<file path="src/rtl/bitwise_pkg.sv">
// Shared types for the pipelined bitwise logic unit: op encoding, flag layout
// and the pipeline depth limit.
package bitwise_pkg;

  typedef enum logic [1:0] {
    OP_AND = 2'b00,
    OP_ORR = 2'b01,
    OP_EOR = 2'b10,
    OP_BIC = 2'b11
  } logic_op_e;

  typedef struct packed {
    logic n;
    logic z;
  } nz_flags_t;

  localparam int STAGES_MAX = 4;

endpackage

</file>
<file path="src/rtl/logic_pipe_stage.sv">
// One valid/ready register slice carrying {set_flags, result}.
// Handshake: the slice loads its source when ready_i is high; a low ready_i holds everything.
module logic_pipe_stage
  import bitwise_pkg::*;
#(
  parameter int WIDTH = 64
) (
  input  logic             clk_i,
  input  logic             reset_i,
  input  logic             flush_i,
  input  logic             src_valid_i,
  input  logic [WIDTH:0]   src_data_i,
  input  logic             ready_i,
  output logic             valid_o,
  output logic [WIDTH:0]   data_o
);

  logic           valid_q, valid_d;
  logic [WIDTH:0] data_q, data_d;

  // Flush only drops the valid bit; data bits keep their last contents.
  always_comb begin
    valid_d = valid_q;
    data_d  = data_q;
    if (flush_i) begin
      valid_d = 1'b0;
    end else if (ready_i) begin
      valid_d = src_valid_i;
      if (src_valid_i) begin
        data_d = src_data_i;
      end
    end
  end

  always_ff @(posedge clk_i) begin
    if (reset_i) begin
      valid_q <= 1'b0;
      data_q  <= '0;
    end else begin
      valid_q <= valid_d;
      data_q  <= data_d;
    end
  end

  assign valid_o = valid_q;
  assign data_o  = data_q;

endmodule

</file>
<file path="src/rtl/bitwise_logic_pipe.sv">
// Pipelined AND/ORR/EOR/BIC unit with per-stage valid/ready, flush and an N/Z
// flag register updated when a flag-setting op retires.
module bitwise_logic_pipe
  import bitwise_pkg::*;
#(
  parameter int WIDTH  = 64,
  parameter int STAGES = 2
) (
  input  logic             clk,
  input  logic             reset,
  input  logic             flush,
  input  logic             in_valid,
  output logic             in_ready,
  input  logic [WIDTH-1:0] A,
  input  logic [WIDTH-1:0] B,
  input  logic [1:0]       op,
  input  logic             set_flags,
  output logic             out_valid,
  input  logic             out_ready,
  output logic [WIDTH-1:0] result,
  output logic [1:0]       flags
);

  logic [WIDTH-1:0] kernel;
  logic [WIDTH:0]   stage_data [0:STAGES];
  logic [STAGES:1]  stage_valid;
  logic [STAGES:1]  stage_ready;
  logic             accept;
  logic             retire;
  nz_flags_t        flags_q, flags_d;

  always_comb begin
    case (logic_op_e'(op))
      OP_AND:  kernel = A & B;
      OP_ORR:  kernel = A | B;
      OP_EOR:  kernel = A ^ B;
      OP_BIC:  kernel = A & ~B;
      default: kernel = A & B;
    endcase
  end

  // An empty stage is always ready, so bubbles collapse even behind a stall.
  always_comb begin
    stage_ready         = '0;
    stage_ready[STAGES] = !stage_valid[STAGES] || out_ready;
    for (int k = STAGES - 1; k >= 1; k--) begin
      stage_ready[k] = !stage_valid[k] || stage_ready[k+1];
    end
  end

  assign in_ready      = stage_ready[1] && !flush;
  assign accept        = in_valid && in_ready;
  assign stage_data[0] = {set_flags, kernel};

  for (genvar k = 1; k <= STAGES; k++) begin : g_stage
    logic src_valid;
    if (k == 1) begin : g_first
      assign src_valid = accept;
    end else begin : g_next
      assign src_valid = stage_valid[k-1];
    end

    logic_pipe_stage #(.WIDTH(WIDTH)) u_stage (
      .clk_i      (clk),
      .reset_i    (reset),
      .flush_i    (flush),
      .src_valid_i(src_valid),
      .src_data_i (stage_data[k-1]),
      .ready_i    (stage_ready[k]),
      .valid_o    (stage_valid[k]),
      .data_o     (stage_data[k])
    );
  end

  assign out_valid = stage_valid[STAGES];
  assign result    = stage_data[STAGES][WIDTH-1:0];
  assign retire    = out_valid && out_ready;

  // A retire in a flush cycle still completes, so flags ignore flush.
  always_comb begin
    flags_d = flags_q;
    if (retire && stage_data[STAGES][WIDTH]) begin
      flags_d.n = result[WIDTH-1];
      flags_d.z = (result == '0);
    end
  end

  always_ff @(posedge clk) begin
    if (reset) begin
      flags_q <= '0;
    end else begin
      flags_q <= flags_d;
    end
  end

  assign flags = flags_q;

endmodule

</file>
<file path="config.mk">
export PLATFORM = asap7
export DESIGN_NAME = bitwise_logic_pipe
export DESIGN_NICKNAME = d
export VERILOG_FILES = /design/src/rtl/bitwise_pkg.sv /design/src/rtl/logic_pipe_stage.sv /design/src/rtl/bitwise_logic_pipe.sv
export SDC_FILE = /design/constraint.sdc
export NUM_CORES = 1
export LEC_CHECK = 0
export BUFFER_PORTS_ARGS = -buffer_cell BUFx2_ASAP7_75t_R
export CORE_ASPECT_RATIO = 0.5
export CORE_MARGIN = 1.5
export CORE_UTILIZATION = 55
export CORNER = BC
export DETAILED_ROUTE_END_ITERATION = 7
export GPL_TIMING_DRIVEN = 0
export PLACE_DENSITY = 0.88
export SYNTH_ARGS = -nofsm -noshare
export SYNTH_HDL_FRONTEND = slang
export SYNTH_SLANG_ARGS = --single-unit
export TNS_END_PERCENT = 20
</file>
<file path="constraint.sdc">
# times in ps, capacitances in fF
create_clock -name clk -period 220 [get_ports clk]
set_input_delay 0 -clock clk [delete_from_list [all_inputs] [get_ports clk]]
set_output_delay 0 -clock clk [all_outputs]
set_load 3 [all_outputs]
</file>
==> results of run 1 <==
## layer usage
metal / global-route usage [%] / routed length (µm)
M2: 22.8 / 1010
M3: 26.8 / 1650
M4: 3.24 / 297
M5: 4.49 / 205
M6: 0 / 1
M7: 0 / 1
## sequential cells by signal (all words and copies together) (netlist names)
signal,cells
flags,2
g_stage.u_stage.data_o,130
g_stage.u_stage.valid_o,2
## report_power, final
| group | switching (mW) | leakage [nW] | internal, mW |
|---|---|---|---|
| combinational | 0.277 | 86.3 | 0.359 |
| sequential | 0.0391 | 21.8 | 0.984 |
| clock | 0.379 | 4.62 | 0.588 |
| total | 0.694 | 113 | 1.93 |
## logic make-up after synthesis
kind of cell	synth area share (%)
compound gates	17.4
fa+ha+maj	7.08
buf+inv	14.4
flops	34.0
simple gates	27.1
## layout by cell type (no fill, tap or decap), types with 2 or more instances in the layout
| cell type | n |
|---|---|
| BUFx2 | 588 |
| NAND2x1 | 192 |
| INVx1 | 134 |
| DFFHQNx1 | 134 |
| AO21x1 | 127 |
| OA211x2 | 69 |
| AND2x2 | 62 |
| MAJx2 | 62 |
| AND3x1 | 55 |
| BUFx10 | 16 |
| BUFx6f | 14 |
| AND4x1 | 12 |
| AND3x2 | 9 |
| AND5x1 | 7 |
| BUFx4f | 6 |
| INVx3 | 6 |
| BUFx3 | 4 |
| AOI21x1 | 4 |
| NOR2x1 | 2 |
## critical path, cell delays in order (launching register included)
cell      delay, ps
DFFHQNx1         57
NOR3x2           18
NOR2x2           14
NAND2x2          13
BUFx6f           18
OR4x1            27
BUFx2            15
AOI21x1           8
BUFx2            14
BUFx2            12
## layout make-up
type	instances	area, µm²
plain buffers	127	10.6
clock buffers	25	4.65
clock inverters	6	0.437
fillers	916	46.8
inverters	135	5.95
multi-input cells	610	59.2
flip-flops and latches	134	39.1
well taps	74	2.16
repair buffers	480	35.0
## metrics by stage
stage	cell area [µm²]	hold WS [ps]	total power [mW]	cells	utilization, %
2_1_floorplan	115	-5.27	1.42	1006	-
3_3_place_gp	132	12.1	1.54	1283	64.6
6_report	157	2.99	2.62	1591	77.0
4_1_cts	156	-24.3	2.61	1578	76.6
3_5_place_dp	132	12.3	1.55	1283	64.6
5_1_grt	157	3.57	2.68	1591	77.0
## worst min path at each step
stage / start / endpoint / slack, ps / cells after the start
finish: out_ready / g_stage[2].u_stage.valid_o$_SDFFE_PP0P_ / 3 / 7
global placement: reset / g_stage[1].u_stage.data_o[62]$_SDFFE_PP0P_ / 12 / 2
global route: out_ready / g_stage[2].u_stage.valid_o$_SDFFE_PP0P_ / 4 / 7
CTS: A[62] / g_stage[1].u_stage.data_o[62]$_SDFFE_PP0P_ / -24 / 5
detailed placement: reset / g_stage[1].u_stage.data_o[62]$_SDFFE_PP0P_ / 12 / 2
floorplan: reset / g_stage[1].u_stage.data_o[62]$_SDFFE_PP0P_ / -5 / 1
==> impl_results.md, run 1 <==
* Syn_area_per_cell at 0.114 µm²
* Setup crit start kind: register
* Synthesis warning total at 1
* Die Span X at between 20 and 25 µm
* Post-synthesis sequential element count at about 130
* Setup crit end kind: register
* Worst-margin pin slew at 50.8 ps
* CTS tree: built
* Post-route clock period utilization at just over 90%
* Setup bufs post-CTS at 0
* Initial core utilization at 56.3%
* Total power per unit cell area at approximately 17,000 nW/µm²
* Largest net degree at the start of global routing at 17
* Hold_buf cts at approximately 260
* Clock latency on the worst-skew pair at between 60 and 70 ps
* Synth top area share at roughly a third
* Die Footprint at approximately 310 µm²
* Total gr overflow at 0
* Skew final at between 5 and 6 ps
* Worst ir drop on vdd at between 8 and 9 mV
* Synth area leader: DFFHQNx1
* Area Growth Syn to Fin at 36.8%
* Cells after Synth at between 1k and 1.5k
* Std-Cell Rows at 37
* NumNets Final at around 1.6k
* Slew headroom at a little over four fifths
* Fin worst setup slack at 15.6 ps
* Worst R2R Start: g_stage[2].u_stage.valid_o$_SDFFE_PP0P_
* Reg2Reg Depth at 9
* Vias in the first global route at 10.3k
* # diodes at 0
* Final min period at a little over 200 ps
* Die height at approximately 13 µm
* RSZ-0062 raised after global routing: false
* Layout cell share with drive strength beyond 1 at between 50% and 60%
* Critical Path RT at approximately 280 ps
* Setup-failing EPs final at 0
* Average routed wire per standard cell at 1.99 µm
* Register area share after synthesis at between 30% and 40%
* First-pass GRT wire length at 4.84 mm
* Post-Place Setup Slack at 28.4 ps
* Max frequency at 4890 MHz
* FF-to-FF setup slack at between 15 and 20 ps
* Cell area after synthesis at between 100 and 150 µm²
* Vias per cell at between 6 and 7
* DRT antenna net count at 0
* CP arrival at 261 ps
* Final setup TNS at 0 ps
* TritonCTS Sinks at about 130
* DRT iter0 DRCs at ~130
* Ys flop type: DFFHQNx1
* DRC viols at 0
* Setup crit start: g_stage[2].u_stage.valid_o$_SDFFE_PP0P_
* CTS Buf Count at 17
* Leak at around 110 nW
* Port Buffer Count at a little over 200
* CTS H-tree lvls at 4
* IO Count at 204
* Overall routed net length at 3.16 mm
* Most frequent cell after synthesis: NAND2x1
* Worst min-delay path class: input port to register
* Gp weighted congestion at 0.585
* Final hold vios at 0
* Worst setup path endpoint: g_stage[1].u_stage.data_o[62]$_SDFFE_PP0P_
* Largest fanout on the critical path at 10
* Dpl hpwl at 2.13 mm
* Post-synth top cells: NAND2x1, DFFHQNx1, INVx1, AO21x1, BUFx2
* Status: finished, final reports clean
* Ranking of synthesized cells by area: DFFHQNx1, NAND2x1, AO21x1, MAJx2, OA211x2
* Gr usage total at about an eighth
* CP Class: register to register
* R2r endpoint: g_stage[1].u_stage.data_o[62]$_SDFFE_PP0P_
* Max Cap Viol at 0
* Fin. max-slew vios at 0
* Cts repair resizes at 0
* Ys async rst share at 0%
* CTS root buf: BUFx4
* Core ar. at about 200 µm²
* Clk buf depth at 2
* Via count at 10.7k
* Pre-Repair DR Iteration Count at 4
* Syn Nets at approximately 1.1k
* Clk slew on worst S/H paths at 12 ps
* Distinct cells, synth at 28
No activity file was read; power rests on OpenSTA's default activity.
==> run 2: changes to the inputs <==
--- a/config.mk
+++ b/config.mk
@@ -12,7 +12,7 @@
 export CORNER = BC
 export DETAILED_ROUTE_END_ITERATION = 7
 export GPL_TIMING_DRIVEN = 0
-export PLACE_DENSITY = 0.88
+export PLACE_DENSITY = 0.82
 export SYNTH_ARGS = -nofsm -noshare
 export SYNTH_HDL_FRONTEND = slang
 export SYNTH_SLANG_ARGS = --single-unit
==> run 2 against run 1 <==
Against the previous run:
- wire length fell by 6.1%
- final cell count rose by 0.13%
- sequential power barely moved
- sequential share of layout area fell by 0.21 points
- power rose by 7.4%
- via count fell by 2.3%
- clock power rose by 21%
- critical path type unchanged
- largest power group is now the clock network
==> impl_results.md, run 2 (same netlist as run 1, synthesis figures left out) <==
* Final hold vios at 0
* CP arrival at about 260 ps
* Final setup TNS at 0 ps
* Gp weighted congestion at just under 0.6
* DRC viols at 0
* Slew headroom at a little over four fifths
* Layout cell share with drive strength beyond 1 at roughly 56%
* Tot Pwr at 2.82 mW
* Total power per unit cell area at between 15,000 and 20,000 nW/µm²
* Worst min-delay path class: input port to register
* Skew final at 4.03 ps
* Setup crit end kind: register
* Initial core utilization at ~56%
* Setup crit start kind: register
* CTS root buf: BUFx4
* Worst Hold Path EP: g_stage[1].u_stage.data_o[33]$_SDFFE_PP0P_
* Largest fanout on the critical path at 10
* # diodes at 0
* DRT iter0 DRCs at between 150 and 200
* Std-Cell Rows at 37
* Hold_ws at between 2 and 3 ps
* Dpl hpwl at just over 2 mm
* Commonest non-fill, non-tap cell in the layout: BUFx2
* HP Start: B[33]
* Area Growth Syn to Fin at 37.9%
* Overall routed net length at ~3.0 mm
* First-pass GRT wire length at about 4.6 mm
* DRT antenna net count at 0
* Critical Path RT at 273 ps
* Worst ir drop on vdd at about 8.6 mV
* RSZ-0062 raised after global routing: false
* Fin util at 77.7%
* IO Count at approximately 200
* Gr usage total at 11.2%
* Commonest cells after routing, fill and taps aside: BUFx2, NAND2x1, INVx1, DFFHQNx1, AO21x1
* Via count at approximately 10k
* Worst R2R Start: g_stage[2].u_stage.valid_o$_SDFFE_PP0P_
* Die height at roughly 13 µm
* Fin. max-slew vios at 0
* Post-route clock period utilization at a little over nine tenths
* Leak at between 100 and 150 nW
* Final min period at 209 ps
* Reg2Reg Depth at 9
* Max frequency at about 4800 MHz
* Max FFs per register at 130
* CP Class: register to register
* Fillers at about 960
* Port Buffer Count at between 200 and 250
* Largest net degree at the start of global routing at 17
* Worst-margin pin slew at 50.5 ps
* Die Span X at roughly 23 µm
* Vias in the first global route at ~10k
* Hold Path Depth at 7
* Pre-Repair DR Iteration Count at 4
* Total gr overflow at 0
* FF-to-FF setup slack at 11 ps
* Die Footprint at 310 µm²
* CTS H-tree lvls at 4
* Clk slew on worst S/H paths at ~14 ps
* Setup-failing EPs final at 0
* R2r endpoint: g_stage[1].u_stage.data_o[62]$_SDFFE_PP0P_
* NumNets Final at roughly 1.6k
* Clk buf depth at 2
* Clock latency on the worst-skew pair at 62 ps
* Core ar. at between 200 and 250 µm²
* Max Cap Viol at 0
* CTS Buf Count at 17
* Status: finished, final reports clean
* CTS tree: built
* TritonCTS Sinks at about 130
* Average routed wire per standard cell at about 1.9 µm
* Vias per cell at ~6.6
==> run 2: worst max path at each step <==
stage | slack (ps) | end | cells past startpoint | from
detailed placement | 27 | flags[0]$_SDFFE_PP0P_ | 5 | g_stage[2].u_stage.valid_o$_SDFFE_PP0P_
finish | 11 | g_stage[1].u_stage.data_o[62]$_SDFFE_PP0P_ | 9 | g_stage[2].u_stage.valid_o$_SDFFE_PP0P_
global route | 5 | g_stage[1].u_stage.data_o[62]$_SDFFE_PP0P_ | 9 | g_stage[2].u_stage.valid_o$_SDFFE_PP0P_
CTS | 25 | g_stage[1].u_stage.data_o[45]$_SDFFE_PP0P_ | 8 | g_stage[2].u_stage.valid_o$_SDFFE_PP0P_
global placement | 29 | flags[0]$_SDFFE_PP0P_ | 5 | g_stage[2].u_stage.valid_o$_SDFFE_PP0P_
floorplan | 39 | flags[0]$_SDFFE_PP0P_ | 5 | g_stage[2].u_stage.valid_o$_SDFFE_PP0P_
==> run 2: layout make-up <==
class	count	area, µm²	share of cell area (%)
timing repair buffer	481	35.1	22.1
inverter	135	5.95	3.76
sequential	134	39.1	24.7
clock buffer	27	5.88	3.71
multi-input combinational	610	59.2	37.4
buffer	127	10.6	6.70
clock inverter	5	0.452	0.285
tap	74	2.16	1.36
==> run 2: worst max-delay path, cell delays in order (launching register included) <==
cell and delay, ps:
DFFHQNx1 57, NOR3x2 18, NOR2x2 14, NAND2x2 13, BUFx6f 19, OR4x1 28, BUFx2 16, AOI21x1 8
BUFx2 14, BUFx2 12
==> run 2: repair_timing <==
action / CTS / global route
setup buffers: 0 / 0
gates resized for setup: 0 / 0
endpoints found under the hold margin: 69 / 5
hold buffers: 265 / 13
==> run 2: stage by stage <==
stage          setup slack [ps]  instances  area, µm²
2_1_floorplan              38.6       1006        115
3_3_place_gp               29.0       1283        132
3_5_place_dp               27.3       1283        132
4_1_cts                    24.9       1580        157
5_1_grt                    4.93       1593        158
6_report                   11.1       1593        158
==> run 2: per-layer routing <==
metal	vias to the layer above	track usage [%]	routed length [µm]
M7	-	0	0
M4	201	2.81	234
M2	5412	22.8	1050
M6	0	0	0
M3	627	23.9	1480
M5	0	4.91	204
M1	4215	-	-
==> run 2: where the power goes <==
| group | total, mW | leakage (nW) | switching (mW) | internal [mW] |
|---|---|---|---|---|
| clock | 1.17 | 6.01 | 0.401 | 0.767 |
| combinational | 0.630 | 86.3 | 0.271 | 0.359 |
| sequential | 1.02 | 21.8 | 0.0387 | 0.983 |
| total | 2.82 | 114 | 0.710 | 2.11 |
==> run 3: changes to the inputs <==
--- a/config.mk
+++ b/config.mk
@@ -8,11 +8,11 @@
 export BUFFER_PORTS_ARGS = -buffer_cell BUFx2_ASAP7_75t_R
 export CORE_ASPECT_RATIO = 0.5
 export CORE_MARGIN = 1.5
-export CORE_UTILIZATION = 55
+export CORE_UTILIZATION = 50
 export CORNER = BC
 export DETAILED_ROUTE_END_ITERATION = 7
 export GPL_TIMING_DRIVEN = 0
-export PLACE_DENSITY = 0.82
+export PLACE_DENSITY = 0.78
 export SYNTH_ARGS = -nofsm -noshare
 export SYNTH_HDL_FRONTEND = slang
 export SYNTH_SLANG_ARGS = --single-unit
==> constraint.sdc (replaced) <==
# times in ps, capacitances in fF
create_clock -name clk -period 190 [get_ports clk]
set_input_delay 0 -clock clk [delete_from_list [all_inputs] [get_ports clk]]
set_output_delay 0 -clock clk [all_outputs]
set_load 3 [all_outputs]
==> run 3 against run 2 <==
Against the previous run:
- final cell count decreased by 0.13%
- non-clock buffer count decreased by 6
- largest cell class unchanged
- the run now ends with hold timing unresolved
- power increased by 27%
- via count increased by 0.42%
- critical endpoint is now flags[0]$_SDFFE_PP0P_
- count of clock-buffer cells in the layout decreased by 2
==> impl_results.md, run 3 (same netlist as run 1, synthesis figures left out) <==
* Total power per unit cell area at between 20,000 and 25,000 nW/µm²
* CP most frequent cell: AND5x1
* CP Depth at 5
* CP arrival at between 200 and 250 ps
* Fillers at ~1.1k
* Vias in the first global route at approximately 10k
* Worst min-delay path class: input port to register
* Initial core utilization at approximately 51%
* Multi-input logic area at approximately 59 µm²
* Max FFs per register at between 100 and 150
* Worst Path Buf+Inv at 1
* Largest fanout on the critical path at 3
* Worst-margin pin slew at 48.0 ps
* Worst R2R Start: g_stage[2].u_stage.valid_o$_SDFFE_PP0P_
* Die Span X at between 20 and 25 µm
* Core ar. at approximately 230 µm²
* Max incr delay on CP at roughly 54 ps
* Port Buffer Count at a little over 200
* Failing checks: hold timing
* R2r endpoint: flags[0]$_SDFFE_PP0P_
* Final hold vios at 1
* Dpl cells at between 1k and 1.5k
* Worst ir drop on vdd at 11.3 mV
* Layout cell share with drive strength beyond 1 at 55.8%
* RSZ-0062 raised after global routing: false
* CTS tree: built
* Skew final at about 5.7 ps
* Clk slew on worst S/H paths at slightly above 10 ps
* DRT iter0 DRCs at between 100 and 150
* CTS Buf Count at 17
* Worst setup path endpoint: flags[0]$_SDFFE_PP0P_
* Average routed wire per standard cell at around 1.9 µm
* Area Growth Syn to Fin at 39.1%
* NumNets Final at approximately 1.6k
* Commonest cells after routing, fill and taps aside: BUFx2, NAND2x1, INVx1
* DRC viols at 0
* Finished Layout Cells at between 1.5k and 2k
* CTS root buf: BUFx8
* Max Cap Viol at 0
* First-pass GRT wire length at 4.77 mm
* Fin util at about 71%
* Setup crit start kind: register
* Vias per cell at between 6 and 7
* Pre-Repair DR Iteration Count at 4
* Leak at around 110 nW
* Clock latency on the worst-skew pair at between 50 and 60 ps
* Gp weighted congestion at 0.578
* DRT antenna net count at 0
* Setup-failing EPs final at 0
* Clk buf depth at 2
* Post-route clock period utilization at about 99%
* Setup crit end kind: register
* Die Footprint at ~340 µm²
* Max frequency at 5300 MHz
* CP Class: register to register
* Std-Cell Rows at 39
* # diodes at 0
* CTS H-tree lvls at 4
* TritonCTS Sinks at ~130
* Largest net degree at the start of global routing at 17
* FF-to-FF setup slack at between 1 and 1.5 ps
* Slew headroom at a little under nine tenths
* Commonest non-fill, non-tap cell in the layout: BUFx2
* Overall routed net length at around 3.1 mm
* Worst path slowest cell: DFFHQNx2
* Cell Chain, Critical Path: INVx4, AND3x1, AND5x1, AND5x1, AO32x2
* Hold_ws at -1.53 ps
* Die height at approximately 14 µm
* Final min period at about 190 ps
* Storage cell area at 39.1 µm²
* Critical Path RT at ~240 ps
* Status: finished, violations left
* Setup bufs post-CTS at 0
* IO Count at roughly 200
* CP top delay family: simple AND/OR/NAND/NOR gates
* Reg2Reg Depth at 5
* Fin. max-slew vios at 0
* Total gr overflow at 0
* Setup crit start: g_stage[2].u_stage.valid_o$_SDFFE_PP0P_
* Dpl hpwl at between 2 and 2.5 mm
* Via count at 10.5k
* Gr usage total at between 10% and 20%
run 3: cell count changes in the layout (fill, tap and decap cells not counted), sizes merged:
cell  previous run  this run
INV            140       142
BUF            635       627
run 3: per-stage QoR:
stage | TNS, ps | power, mW | setup slack, ps | instance area (µm²)
after global routing | 0 | 3.65 | 0.378 | 160
final | 0 | 3.58 | 1.48 | 160
after floorplan | 0 | 1.64 | 8.65 | 115
after detailed placement | -1.24 | 1.80 | -0.559 | 132
after CTS | 0 | 3.57 | 0.139 | 159
after global placement | -0.634 | 1.79 | -0.634 | 132
run 3: cell type report:
type	count	area share [%]
inverter	135	3.72
clock buffer	25	4.63
tap	78	1.42
clock inverter	7	0.356
sequential	134	24.5
multi-input combinational	610	37.1
timing repair buffer	475	21.7
buffer	127	6.66
run 3: worst min path at each step:
| stage | from | slack [ps] | end | cells past startpoint |
|---|---|---|---|---|
| final | B[57] | -2 | g_stage[1].u_stage.data_o[57]$_SDFFE_PP0P_ | 6 |
| after global routing | B[57] | 0.2 | g_stage[1].u_stage.data_o[57]$_SDFFE_PP0P_ | 6 |
| after CTS | B[62] | -17 | g_stage[1].u_stage.data_o[62]$_SDFFE_PP0P_ | 5 |
| after detailed placement | reset | 13 | g_stage[1].u_stage.data_o[62]$_SDFFE_PP0P_ | 2 |
| after global placement | reset | 13 | g_stage[1].u_stage.data_o[62]$_SDFFE_PP0P_ | 2 |
| after floorplan | reset | -5 | g_stage[1].u_stage.data_o[62]$_SDFFE_PP0P_ | 1 |
run 3: what timing repair did:
action                     CTS  global route
hold buffers               265             7
resized for setup            0             2
hold endpoints to repair    68             6
setup endpoints to repair    0            72
run 3: routing by layer:
layer	GRT usage [%]	routed length [µm]	vias to the layer above	share of wire [%]
M3	23.4	1560	601	51
M4	2.56	238	212	7.8
M7	0	0	-	0
M5	4.96	215	2	7.0
M1	-	-	4203	-
M2	21.9	1050	5481	34
M6	0	0	0	0
run 3: report_power, final:
| group | internal [mW] | switching, mW | leakage [nW] |
|---|---|---|---|
| clock | 1.13 | 0.530 | 7.82 |
| combinational | 0.413 | 0.316 | 84.4 |
| sequential | 1.14 | 0.0444 | 21.9 |
| total | 2.69 | 0.891 | 114 |
run 3: tightest hold or removal path: stages:
cell and delay (ps):
BUFx2 11, AND2x2 14, AO21x1 10, NAND2x1 5, AO21x1 15, AND3x2 13
